<file path="config.mk">
export PLATFORM = asap7
export DESIGN_NAME = uart_tx
export DESIGN_NICKNAME = d
export VERILOG_FILES = /design/src/rtl/uart_tx.sv
export SDC_FILE = /design/constraint.sdc
export NUM_CORES = 1
export LEC_CHECK = 0
export BUFFER_PORTS_ARGS = -buffer_cell BUFx2_ASAP7_75t_R
export CELL_PAD_IN_SITES_DETAIL_PLACEMENT = 0
export CELL_PAD_IN_SITES_GLOBAL_PLACEMENT = 1
export CORE_UTILIZATION = 30
export CORNER = BC
export CTS_CLUSTER_SIZE = 14
export DETAILED_ROUTE_END_ITERATION = 16
export PLACE_DENSITY_LB_ADDON = 0.1
export SKIP_CTS_REPAIR_TIMING = 1
export SYNTH_ARGS = -nofsm -noshare
export SYNTH_HDL_FRONTEND = slang
export SYNTH_SLANG_ARGS = --single-unit
</file>
<file path="constraint.sdc">
# times in ps, capacitances in fF
create_clock -name clk -period 400 [get_ports clk]
set_input_delay 80 -clock clk [delete_from_list [all_inputs] [get_ports clk]]
set_output_delay 80 -clock clk [all_outputs]
set_load 2 [all_outputs]
</file>
<file path="src/rtl/uart_tx.sv">
// -----------------------------------------------------------------------------
// uart_tx: UART transmitter with a small TX FIFO for the APB_UART datapath.
//
// Frame: 1 start bit (0), DATA_WIDTH data bits LSB first, 1 even-parity bit
// (XOR of the data bits), then the stop phase (1). Each serial bit lasts
// exactly 16 baud_en_16x pulses.
//
// Build option:
//   UART_TX_TWO_STOP_EN  defined   -> stop phase is two bits (32 ticks)
//                        undefined -> stop phase is one bit (16 ticks)
//
// Ports:
//   clk          system clock
//   rst_n        asynchronous active-low reset
//   baud_en_16x  one-clk pulse at 16x the baud rate
//   tx_data      word to queue (sampled only when a push occurs)
//   tx_valid     push request
//   tx_ready     FIFO can accept; push happens on tx_valid && tx_ready
//   tx           serial line, idle high, registered
//   tx_busy      frame in progress (state other than IDLE), registered
//   tx_done      one-clk pulse when the stop phase completes, registered
//   fifo_level   current FIFO occupancy
// -----------------------------------------------------------------------------
module uart_tx #(
    parameter int unsigned DATA_WIDTH = 8,
    parameter int unsigned FIFO_DEPTH = 4
) (
    input  logic                          clk,
    input  logic                          rst_n,
    input  logic                          baud_en_16x,
    input  logic [DATA_WIDTH-1:0]         tx_data,
    input  logic                          tx_valid,
    output logic                          tx_ready,
    output logic                          tx,
    output logic                          tx_busy,
    output logic                          tx_done,
    output logic [$clog2(FIFO_DEPTH):0]   fifo_level
);

    localparam int unsigned PTR_W     = $clog2(FIFO_DEPTH);
    localparam int unsigned LVL_W     = PTR_W + 1;
    localparam int unsigned OS_W      = 4;
    localparam int unsigned BIT_CNT_W = (DATA_WIDTH > 1) ? $clog2(DATA_WIDTH) : 1;
`ifdef UART_TX_TWO_STOP_EN
    localparam int unsigned STOP_BITS = 2;
`else
    localparam int unsigned STOP_BITS = 1;
`endif

    typedef enum logic [2:0] {
        IDLE,
        START_BIT,
        DATA_BITS,
        PARITY_BIT,
        STOP_BIT
    } state_e;

    // Registered state
    state_e                  state_q,    state_d;
    logic [DATA_WIDTH-1:0]   shift_q,    shift_d;
    logic                    parity_q,   parity_d;
    logic [OS_W-1:0]         os_cnt_q,   os_cnt_d;
    logic [BIT_CNT_W-1:0]    bit_cnt_q,  bit_cnt_d;
    logic [PTR_W-1:0]        wr_ptr_q,   wr_ptr_d;
    logic [PTR_W-1:0]        rd_ptr_q,   rd_ptr_d;
    logic [LVL_W-1:0]        level_q,    level_d;
    logic [DATA_WIDTH-1:0]   fifo_mem_q [FIFO_DEPTH];
    logic [DATA_WIDTH-1:0]   fifo_mem_d [FIFO_DEPTH];
    logic                    tx_q,       tx_d;
    logic                    tx_busy_q,  tx_busy_d;
    logic                    tx_done_q,  tx_done_d;

    // Combinational helpers
    logic                    push;
    logic                    pop;
    logic                    load;
    logic                    bit_end;
    logic                    fifo_empty;
    logic [DATA_WIDTH-1:0]   head;

    // Next-state, FIFO and output computation
    always_comb begin
        state_d    = state_q;
        shift_d    = shift_q;
        parity_d   = parity_q;
        os_cnt_d   = os_cnt_q;
        bit_cnt_d  = bit_cnt_q;
        wr_ptr_d   = wr_ptr_q;
        rd_ptr_d   = rd_ptr_q;
        fifo_mem_d = fifo_mem_q;
        tx_done_d  = 1'b0;
        load       = 1'b0;
        bit_end    = 1'b0;

        // Space is judged on the registered level only: a same-cycle pop
        // never makes room for a push.
        push       = tx_valid && (level_q != LVL_W'(FIFO_DEPTH));
        fifo_empty = (level_q == '0);
        head       = fifo_mem_q[rd_ptr_q];

        // Oversample counter: 16 baud pulses per serial bit
        if ((state_q != IDLE) && baud_en_16x) begin
            if (os_cnt_q == OS_W'(15)) begin
                os_cnt_d = '0;
                bit_end  = 1'b1;
            end else begin
                os_cnt_d = os_cnt_q + OS_W'(1);
            end
        end

        case (state_q)
            IDLE: begin
                if (!fifo_empty) begin
                    load = 1'b1;
                end
            end
            START_BIT: begin
                if (bit_end) begin
                    state_d = DATA_BITS;
                end
            end
            DATA_BITS: begin
                if (bit_end) begin
                    if (bit_cnt_q == BIT_CNT_W'(DATA_WIDTH - 1)) begin
                        bit_cnt_d = '0;
                        state_d   = PARITY_BIT;
                    end else begin
                        bit_cnt_d = bit_cnt_q + BIT_CNT_W'(1);
                    end
                end
            end
            PARITY_BIT: begin
                if (bit_end) begin
                    state_d = STOP_BIT;
                end
            end
            STOP_BIT: begin
                // bit_cnt is reused to count stop bits
                if (bit_end) begin
                    if (bit_cnt_q == BIT_CNT_W'(STOP_BITS - 1)) begin
                        tx_done_d = 1'b1;
                        bit_cnt_d = '0;
                        if (!fifo_empty) begin
                            load = 1'b1;
                        end else begin
                            state_d = IDLE;
                        end
                    end else begin
                        bit_cnt_d = bit_cnt_q + BIT_CNT_W'(1);
                    end
                end
            end
            default: begin
                state_d = IDLE;
            end
        endcase

        // Pop the head word into the shift register and start a new frame
        pop = load;
        if (load) begin
            shift_d   = head;
            parity_d  = ^head;
            os_cnt_d  = '0;
            bit_cnt_d = '0;
            state_d   = START_BIT;
        end

        if (push) begin
            fifo_mem_d[wr_ptr_q] = tx_data;
            wr_ptr_d             = wr_ptr_q + PTR_W'(1);
        end
        if (pop) begin
            rd_ptr_d = rd_ptr_q + PTR_W'(1);
        end
        level_d = level_q + LVL_W'(push) - LVL_W'(pop);

        // Line level follows the current state, so tx trails state by one clk
        case (state_q)
            START_BIT:  tx_d = 1'b0;
            DATA_BITS:  tx_d = shift_q[bit_cnt_q];
            PARITY_BIT: tx_d = parity_q;
            default:    tx_d = 1'b1;
        endcase

        tx_busy_d = (state_d != IDLE);
    end

    // State register
    always_ff @(posedge clk or negedge rst_n) begin
        if (!rst_n) begin
            state_q    <= IDLE;
            shift_q    <= '0;
            parity_q   <= 1'b0;
            os_cnt_q   <= '0;
            bit_cnt_q  <= '0;
            wr_ptr_q   <= '0;
            rd_ptr_q   <= '0;
            level_q    <= '0;
            fifo_mem_q <= '{default: '0};
            tx_q       <= 1'b1;
            tx_busy_q  <= 1'b0;
            tx_done_q  <= 1'b0;
        end else begin
            state_q    <= state_d;
            shift_q    <= shift_d;
            parity_q   <= parity_d;
            os_cnt_q   <= os_cnt_d;
            bit_cnt_q  <= bit_cnt_d;
            wr_ptr_q   <= wr_ptr_d;
            rd_ptr_q   <= rd_ptr_d;
            level_q    <= level_d;
            fifo_mem_q <= fifo_mem_d;
            tx_q       <= tx_d;
            tx_busy_q  <= tx_busy_d;
            tx_done_q  <= tx_done_d;
        end
    end

    assign tx_ready   = (level_q != LVL_W'(FIFO_DEPTH));
    assign fifo_level = level_q;
    assign tx         = tx_q;
    assign tx_busy    = tx_busy_q;
    assign tx_done    = tx_done_q;

endmodule

</file>
==> impl_results.md, run 1 <==
* Hold Fails Final Rpt at 0
* Tot GR Track Use at 0.0523
* Gate Count Post-Synth at around 330
* Nets@finish at 419
* Period minus WS final at around 280 ps
* Reg2reg end: fifo_level[2]$_DFF_PN0_
* Routed wl M4 at between 30 and 40 um
* Leakage at ~26 nW
* RSZ-0062 raised after global routing: no
* Final setup viols at 0
* Critical R2R Launch: state_q[1]$_DFF_PN0_
* Flop-to-flop setup slack at between 100 and 150 ps
* Commonest cells in the netlist: 61 x DFFASRHQNx1, 37 x AO21x1, 37 x NOR2x1
* Antenna-violating nets left at 0
* Residual DRC at 0
* Worst-Margin Slew at about 160 ps
* Post-Route WL at 931 um
* Die width at around 15 um
* Wirelength per Cell at 1.84 um
* Clock latency on the worst-skew pair at 47 ps
* Most numerous cell in the Yosys netlist: DFFASRHQNx1
* Cell taking the most area after synthesis: DFFASRHQNx1
* Total power divided by cell area at approximately 24,000 nW/um^2
* Sequential area share after synthesis at 0.441
* Syn avg cell area at around 0.16 um^2
* Final estimated routing congestion in global placement at 0.549
* Worst hold path type: reg2reg
* Register share of total power at 0.348
* Initial Util at 0.307
* Net Sw Frac at 0.384
* Kind of critical path: reg2reg
* HPWL after DPL at 646 um
* Inst Count DP at 491
* Clock transition at path regs at 15 ps
* Switch Pwr at 559 uW
* Vias in the first global route at a little under 3,000
* Fin Clk Skew at 3.06 ps
* Drt via density at between 6 and 7
* Clock power share at 0.129
* First-pass GRT wire length at between 1 and 1.5 mm
* Critical Path Fanout Max at 7
* Unique cell type count in the Yosys netlist at 34
* Int Power at ~890 uW
* Logic pwr share at 0.523
* # IOs at 19
* CP startpoint: state_q[1]$_DFF_PN0_
* Data arrival, critical path at approximately 310 ps
* Share of cells above drive strength 1 at 0.285
* Worst hold endpoint: shift_q[7]$_DFFE_PN0P_
* Die Footprint at approximately 230 um^2
* Setup TNS at 0 ps
* Run status: finished clean
* Slew Limit Fails at 0
* Startpoint types: flop
* Async set-reset flop share out of synthesis at 1.00
* MaxCap Viol Count at 0
* Slew headroom at 0.490
* # H-tree levels at 3
* Peak supply drop at ~3400 uV
* Core box area at around 170 um^2
* Worst Path Required at between 400 and 500 ps
* Synth area leaders: DFFASRHQNx1 44%, AO211x2 9.8%, AO21x1 6.2%
* M2 WL at around 440 um
* CTS Root Buffer Type: BUFx4
* Mapped cell area at 52.4 um^2
* Antenna Cells at 0
* Synth-to-layout area growth at 13.5%
* Ys Warns at 1
* FMAX at about 3600 MHz
* M3 routed WL at approximately 430 um
* Tot Pwr at 1.45 mW
* Highest routed layer: M5
* Routed vias at a little over 3,000
* Number of DRC markers after the initial detailed-route iteration at 63
* CTS tree: done
* Reg2Reg Depth at 9
* Post-synth top flop: DFFASRHQNx1
* FP Rows at 48
* Largest net degree at the start of global routing at between 40 and 50
* PortBufs at 18
* Crit share post-route at 0.700
* Num CTS Buffers at 9
* First-pass iteration count of the detailed router at 4
* Hold Crit Start: shift_q[7]$_DFFE_PN0P_
* Die Ht at 15.2 um
* Endpoint class of the critical path: flop
* Share of the synthesized area in the top cell type at 0.441
* Overflow after GRT at 0
* Clock sink total at 61
* Bufs on Longest Clock Path at 2
* Hold path cells at 1
* Fin cells at about 500
* Count of state elements after synthesis at 61
## layout by cell type, fill, tap and decap left out, types with 4 or more instances in the layout
master	Yosys	layout
BUFx4	0	9
AO211x2	22	22
BUFx8	0	4
BUFx3	15	4
DFFASRHQNx1	61	61
INVx1	22	22
AOI211x1	16	16
XNOR2x2	7	7
NAND2x1	19	19
NOR2x1	37	37
AO21x1	37	37
OA211x2	11	11
BUFx2	4	21
AND2x2	27	27
OR3x1	17	17
AND3x1	11	11
TIEHIx1	1	61
## power groups by stage
stage / Combinational (mW) / Clock, mW / Sequential [mW]
2_1_floorplan: 0.733 / 0 / 0.487
3_3_place_gp: 0.761 / 0 / 0.513
3_5_place_dp: 0.767 / 0 / 0.513
4_1_cts: 0.768 / 0.193 / 0.508
5_1_grt: 0.802 / 0.199 / 0.515
6_report: 0.760 / 0.188 / 0.505
## cell families after synthesis
group	Yosys count	share of synthesized area
DFF	61	0.441
adders and majority gates	1	0.00389
other	1	0.000834
AOI/OAI and AO/OA	97	0.264
xor gates and xnor gates	10	0.0314
buffers and inverters	45	0.0567
and+or+nand+nor	119	0.203
## stage by stage
stage          worst slack, ps  utilization  hold WS, ps  area (um^2)
2_1_floorplan              107            -         37.2         55.1
3_3_place_gp               112        0.338         39.3         57.7
3_5_place_dp               109        0.338         39.4         57.7
4_1_cts                    118        0.348         39.7         59.5
5_1_grt                    112        0.348         40.4         59.5
6_report                   120        0.348         39.2         59.5
## worst max-delay path by stage
stage,endpoint,slack (ps),cells past startpoint
global route,fifo_level[2]$_DFF_PN0_,112,9
CTS,fifo_level[2]$_DFF_PN0_,118,9
finish,fifo_level[2]$_DFF_PN0_,120,9
detailed placement,fifo_level[2]$_DFF_PN0_,109,10
global placement,fifo_level[2]$_DFF_PN0_,112,10
floorplan,fifo_level[2]$_DFF_PN0_,107,10
## state kept, by name, summed over array words and instances (netlist names), 2 cells and up
signal	count
state_q	3
shift_q	8
fifo_mem_q	32
wr_ptr_q	2
rd_ptr_q	2
fifo_level	3
os_cnt_q	4
bit_cnt_q	3
## layout make-up
cell class,instances,area [um^2]
repair buffers,22,1.66
fillers,839,111
inverters,24,1.11
flip-flops and latches,61,23.1
multi-input cells,227,26.3
clock buffers,16,1.84
well taps,96,2.80
tie cells,61,2.67
## per-layer routing
layer | up-vias | global-route usage
M7 | - | 0
M6 | 0 | 0
M5 | 0 | 0.0213
M4 | 26 | 0.0139
M3 | 90 | 0.0964
M2 | 1753 | 0.126
M1 | 1221 | -
## critical path, stage by stage, from the launching register on
cell and delay (ps):
DFFASRHQNx1 60, AND3x2 27, OR4x2 44, NOR2x2 12
OAI21x1 13, XNOR2x1 21, AND2x2 19, FAx1 18
XNOR2x2 30, XNOR2x2 20
No activity file was read; power rests on OpenSTA's default activity.
==> run 2: changes to the inputs <==
Clock period 400 ps to 230 ps, I/O delays scaled along.
==> impl_results.md, run 2 (synthesized netlist as in run 1, its figures left out) <==
* Most frequent cells in the layout: 61 x DFFASRHQNx1, 61 x TIEHIx1, 37 x NOR2x1, 37 x AO21x1, 27 x AND2x2 (unchanged)
* Logic pwr share at 0.550 (was 0.523)
* Peak per-stage delay on the critical path at 45 ps (was 60 ps)
* Top Family by Delay on Critical Path: simple AND/OR/NAND/NOR gates (unchanged)
* Failing checks: setup timing
* WP buf/inv at 0 (unchanged)
* Peak supply drop at 5840 uV (was 3370 uV)
* First-pass GRT wire length at 1.51 mm (was 1.50 mm)
* Crit share post-route at 1.07 (was 0.700)
* Worst Path Required at 263 ps (was 433 ps)
* RSZ-0062 raised after global routing: yes (was no)
* Final worst slack at -15.5 ps (was 120 ps)
* M2 WL at 429 um (was 437 um)
* Top flop regs: fifo_mem_q x32, shift_q x8, os_cnt_q x4 (unchanged)
* Die Footprint at 232 um^2 (unchanged)
* CP max-delay cell: DFFASRHQNx1 (unchanged)
* Data arrival, critical path at 278 ps (was 313 ps)
* Overflow after GRT at 0 (unchanged)
* Clock latency on the worst-skew pair at 46 ps (was 47 ps)
* Routed wl M4 at 42 um (was 38 um)
* Slew headroom at 0.631 (was 0.490)
* Initial Util at 0.307 (unchanged)
* Fin Clk Skew at 2.50 ps (was 3.06 ps)
* Vias in the first global route at 2,971 (was 2,883)
* FP Rows at 48 (unchanged)
* Clock sink total at 61 (unchanged)
* Slew Limit Fails at 0 (unchanged)
* Int Power at 1.61 mW (was 895 uW)
* WHS at 13.0 ps (was 39.2 ps)
* Hold Fails Final Rpt at 0 (unchanged)
* First-pass iteration count of the detailed router at 5 (was 4)
* Die Ht at 15.2 um (unchanged)
* # H-tree levels at 3 (unchanged)
* Cell breakdown of the critical path: AND3x4 > OR4x2 > NOR2x2 > OAI21x1 > XNOR2x1 > AND2x2 > FAx1 > XNOR2x2 > XNOR2x2 (was AND3x2 > OR4x2 > NOR2x2 > OAI21x1 > XNOR2x1 > AND2x2 > FAx1 > XNOR2x2 > XNOR2x2)
* Register share of total power at 0.326 (was 0.348)
* Residual DRC at 0 (unchanged)
* Reg with most FFs: fifo_mem_q (unchanged)
* Number of DRC markers after the initial detailed-route iteration at 99 (was 63)
* HPWL after DPL at 669 um (was 646 um)
* PortBufs at 18 (unchanged)
* Fin area at 62.0 um^2 (was 59.5 um^2)
* CP most frequent cell: XNOR2x2 (unchanged)
* Startpoint types: flop (unchanged)
* Max reg flops at 32 (unchanged)
* Switch Pwr at 990 uW (was 559 uW)
* Synth-to-layout area growth at 18.2% (was 13.5%)
* Fin cells at 530 (was 507)
* Core box area at 171 um^2 (unchanged)
* # IOs at 19 (unchanged)
* Period minus WS final at 245 ps (was 280 ps)
* Drt via density at 6.04 (was 6.09)
* Nets@finish at 442 (was 419)
* Num CTS Buffers at 9 (unchanged)
* Final estimated routing congestion in global placement at 0.533 (was 0.549)
* Tot GR Track Use at 0.0525 (was 0.0523)
* Bufs on Longest Clock Path at 2 (unchanged)
* Placed cell area at 60.0 um^2 (was 57.7 um^2)
* Tot Pwr at 2.60 mW (was 1.45 mW)
* CTS tree: done (unchanged)
* Endpoint class of the critical path: flop (unchanged)
* Antenna-violating nets left at 0 (unchanged)
* Worst hold path type: in2async (was reg2reg)
* Fill cell total of the finished layout at 837 (was 839)
* Clock transition at path regs at 15 ps (about the same)
* Antenna Cells at 0 (unchanged)
* Worst-Margin Slew at 118 ps (was 163 ps)
* FMAX at 4070 MHz (was 3570 MHz)
* Total power divided by cell area at 42,000 nW/um^2 (was 24,400 nW/um^2)
* Largest net degree at the start of global routing at 31 (was 45)
* Routed vias at 3,201 (was 3,090)
* Net Sw Frac at 0.380 (was 0.384)
* Clock power share at 0.123 (was 0.129)
* CTS Root Buffer Type: BUFx4 (unchanged)
* Final setup viols at 1 (was 0)
* Leakage at 28.8 nW (was 26.3 nW)
* Wirelength per Cell at 1.74 um (was 1.84 um)
* MaxCap Viol Count at 0 (unchanged)
* M3 routed WL at 424 um (was 431 um)
* Critical Path Fanout Max at 3 (was 7)
* Share of cells above drive strength 1 at 0.323 (was 0.285)
* Post-place setup slack at -13.0 ps (was 109 ps)
* Die width at 15.2 um (unchanged)
* Run status: finished, violations left (was finished clean)
* Post-Route WL at 923 um (was 931 um)
* Kind of critical path: reg2reg (unchanged)
* Inst Count DP at 514 (was 491)
[run 2: cell count changes in the layout (fill, tap and decap cells not counted), sizes merged]
cell,before,now
BUF,38,61
INV,24,23
CKINVDC,0,1
[run 2: power by group through the flow]
stage               sequential (mW)  combinational [mW]  clock (mW)
global placement              0.860                1.43           0
global route                  0.863                1.51       0.344
finish                        0.849                1.43       0.321
detailed placement            0.860                1.44           0
CTS                           0.851                1.44       0.331
floorplan                     0.848                1.28           0
[run 2: area by class of cell]
| type | count | area [um^2] | share of cell area |
|---|---|---|---|
| clock buffers | 16 | 1.79 | 0.0289 |
| inverters | 24 | 1.34 | 0.0216 |
| multi-input cells | 227 | 26.4 | 0.426 |
| flip-flops and latches | 61 | 23.1 | 0.373 |
| well taps | 96 | 2.80 | 0.0452 |
| tie cells | 61 | 2.67 | 0.0430 |
| repair buffers | 45 | 3.85 | 0.0621 |
[run 2: through the flow]
stage	TNS [ps]	utilization
3_5_place_dp	-13.0	0.351
4_1_cts	-16.0	0.362
5_1_grt	-20.9	0.363
3_3_place_gp	-11.5	0.351
2_1_floorplan	-77.9	-
6_report	-15.5	0.363
[run 2: final timing paths]
path / end / slack (ps) / start / cells after the start
min in group clk: fifo_mem_q[0]$_DFFE_PN0P_ / 15 / tx_data[0] / 2
worst max register to register: fifo_level[2]$_DFF_PN0_ / -15 / state_q[1]$_DFF_PN0_ / 9
worst max-delay path: fifo_level[2]$_DFF_PN0_ / -15 / state_q[1]$_DFF_PN0_ / 9
max in group asynchronous: wr_ptr_q[1]$_DFFE_PN0P_ / 157 / rst_n / 2
worst min register to register: fifo_level[0]$_DFF_PN0_ / 40 / fifo_level[0]$_DFF_PN0_ / 1
worst min-delay path: os_cnt_q[2]$_DFFE_PN0P_ / 13 / rst_n / 1
[run 2: per-layer routing]
metal / part of all wire / up-vias / track usage
M3: 0.46 / 86 / 0.0959
M5: 0.028 / 0 / 0.0220
M7: 0 / - / 0
M2: 0.46 / 1824 / 0.126
M6: 0 / 0 / 0
M1: - / 1269 / -
M4: 0.046 / 22 / 0.0153
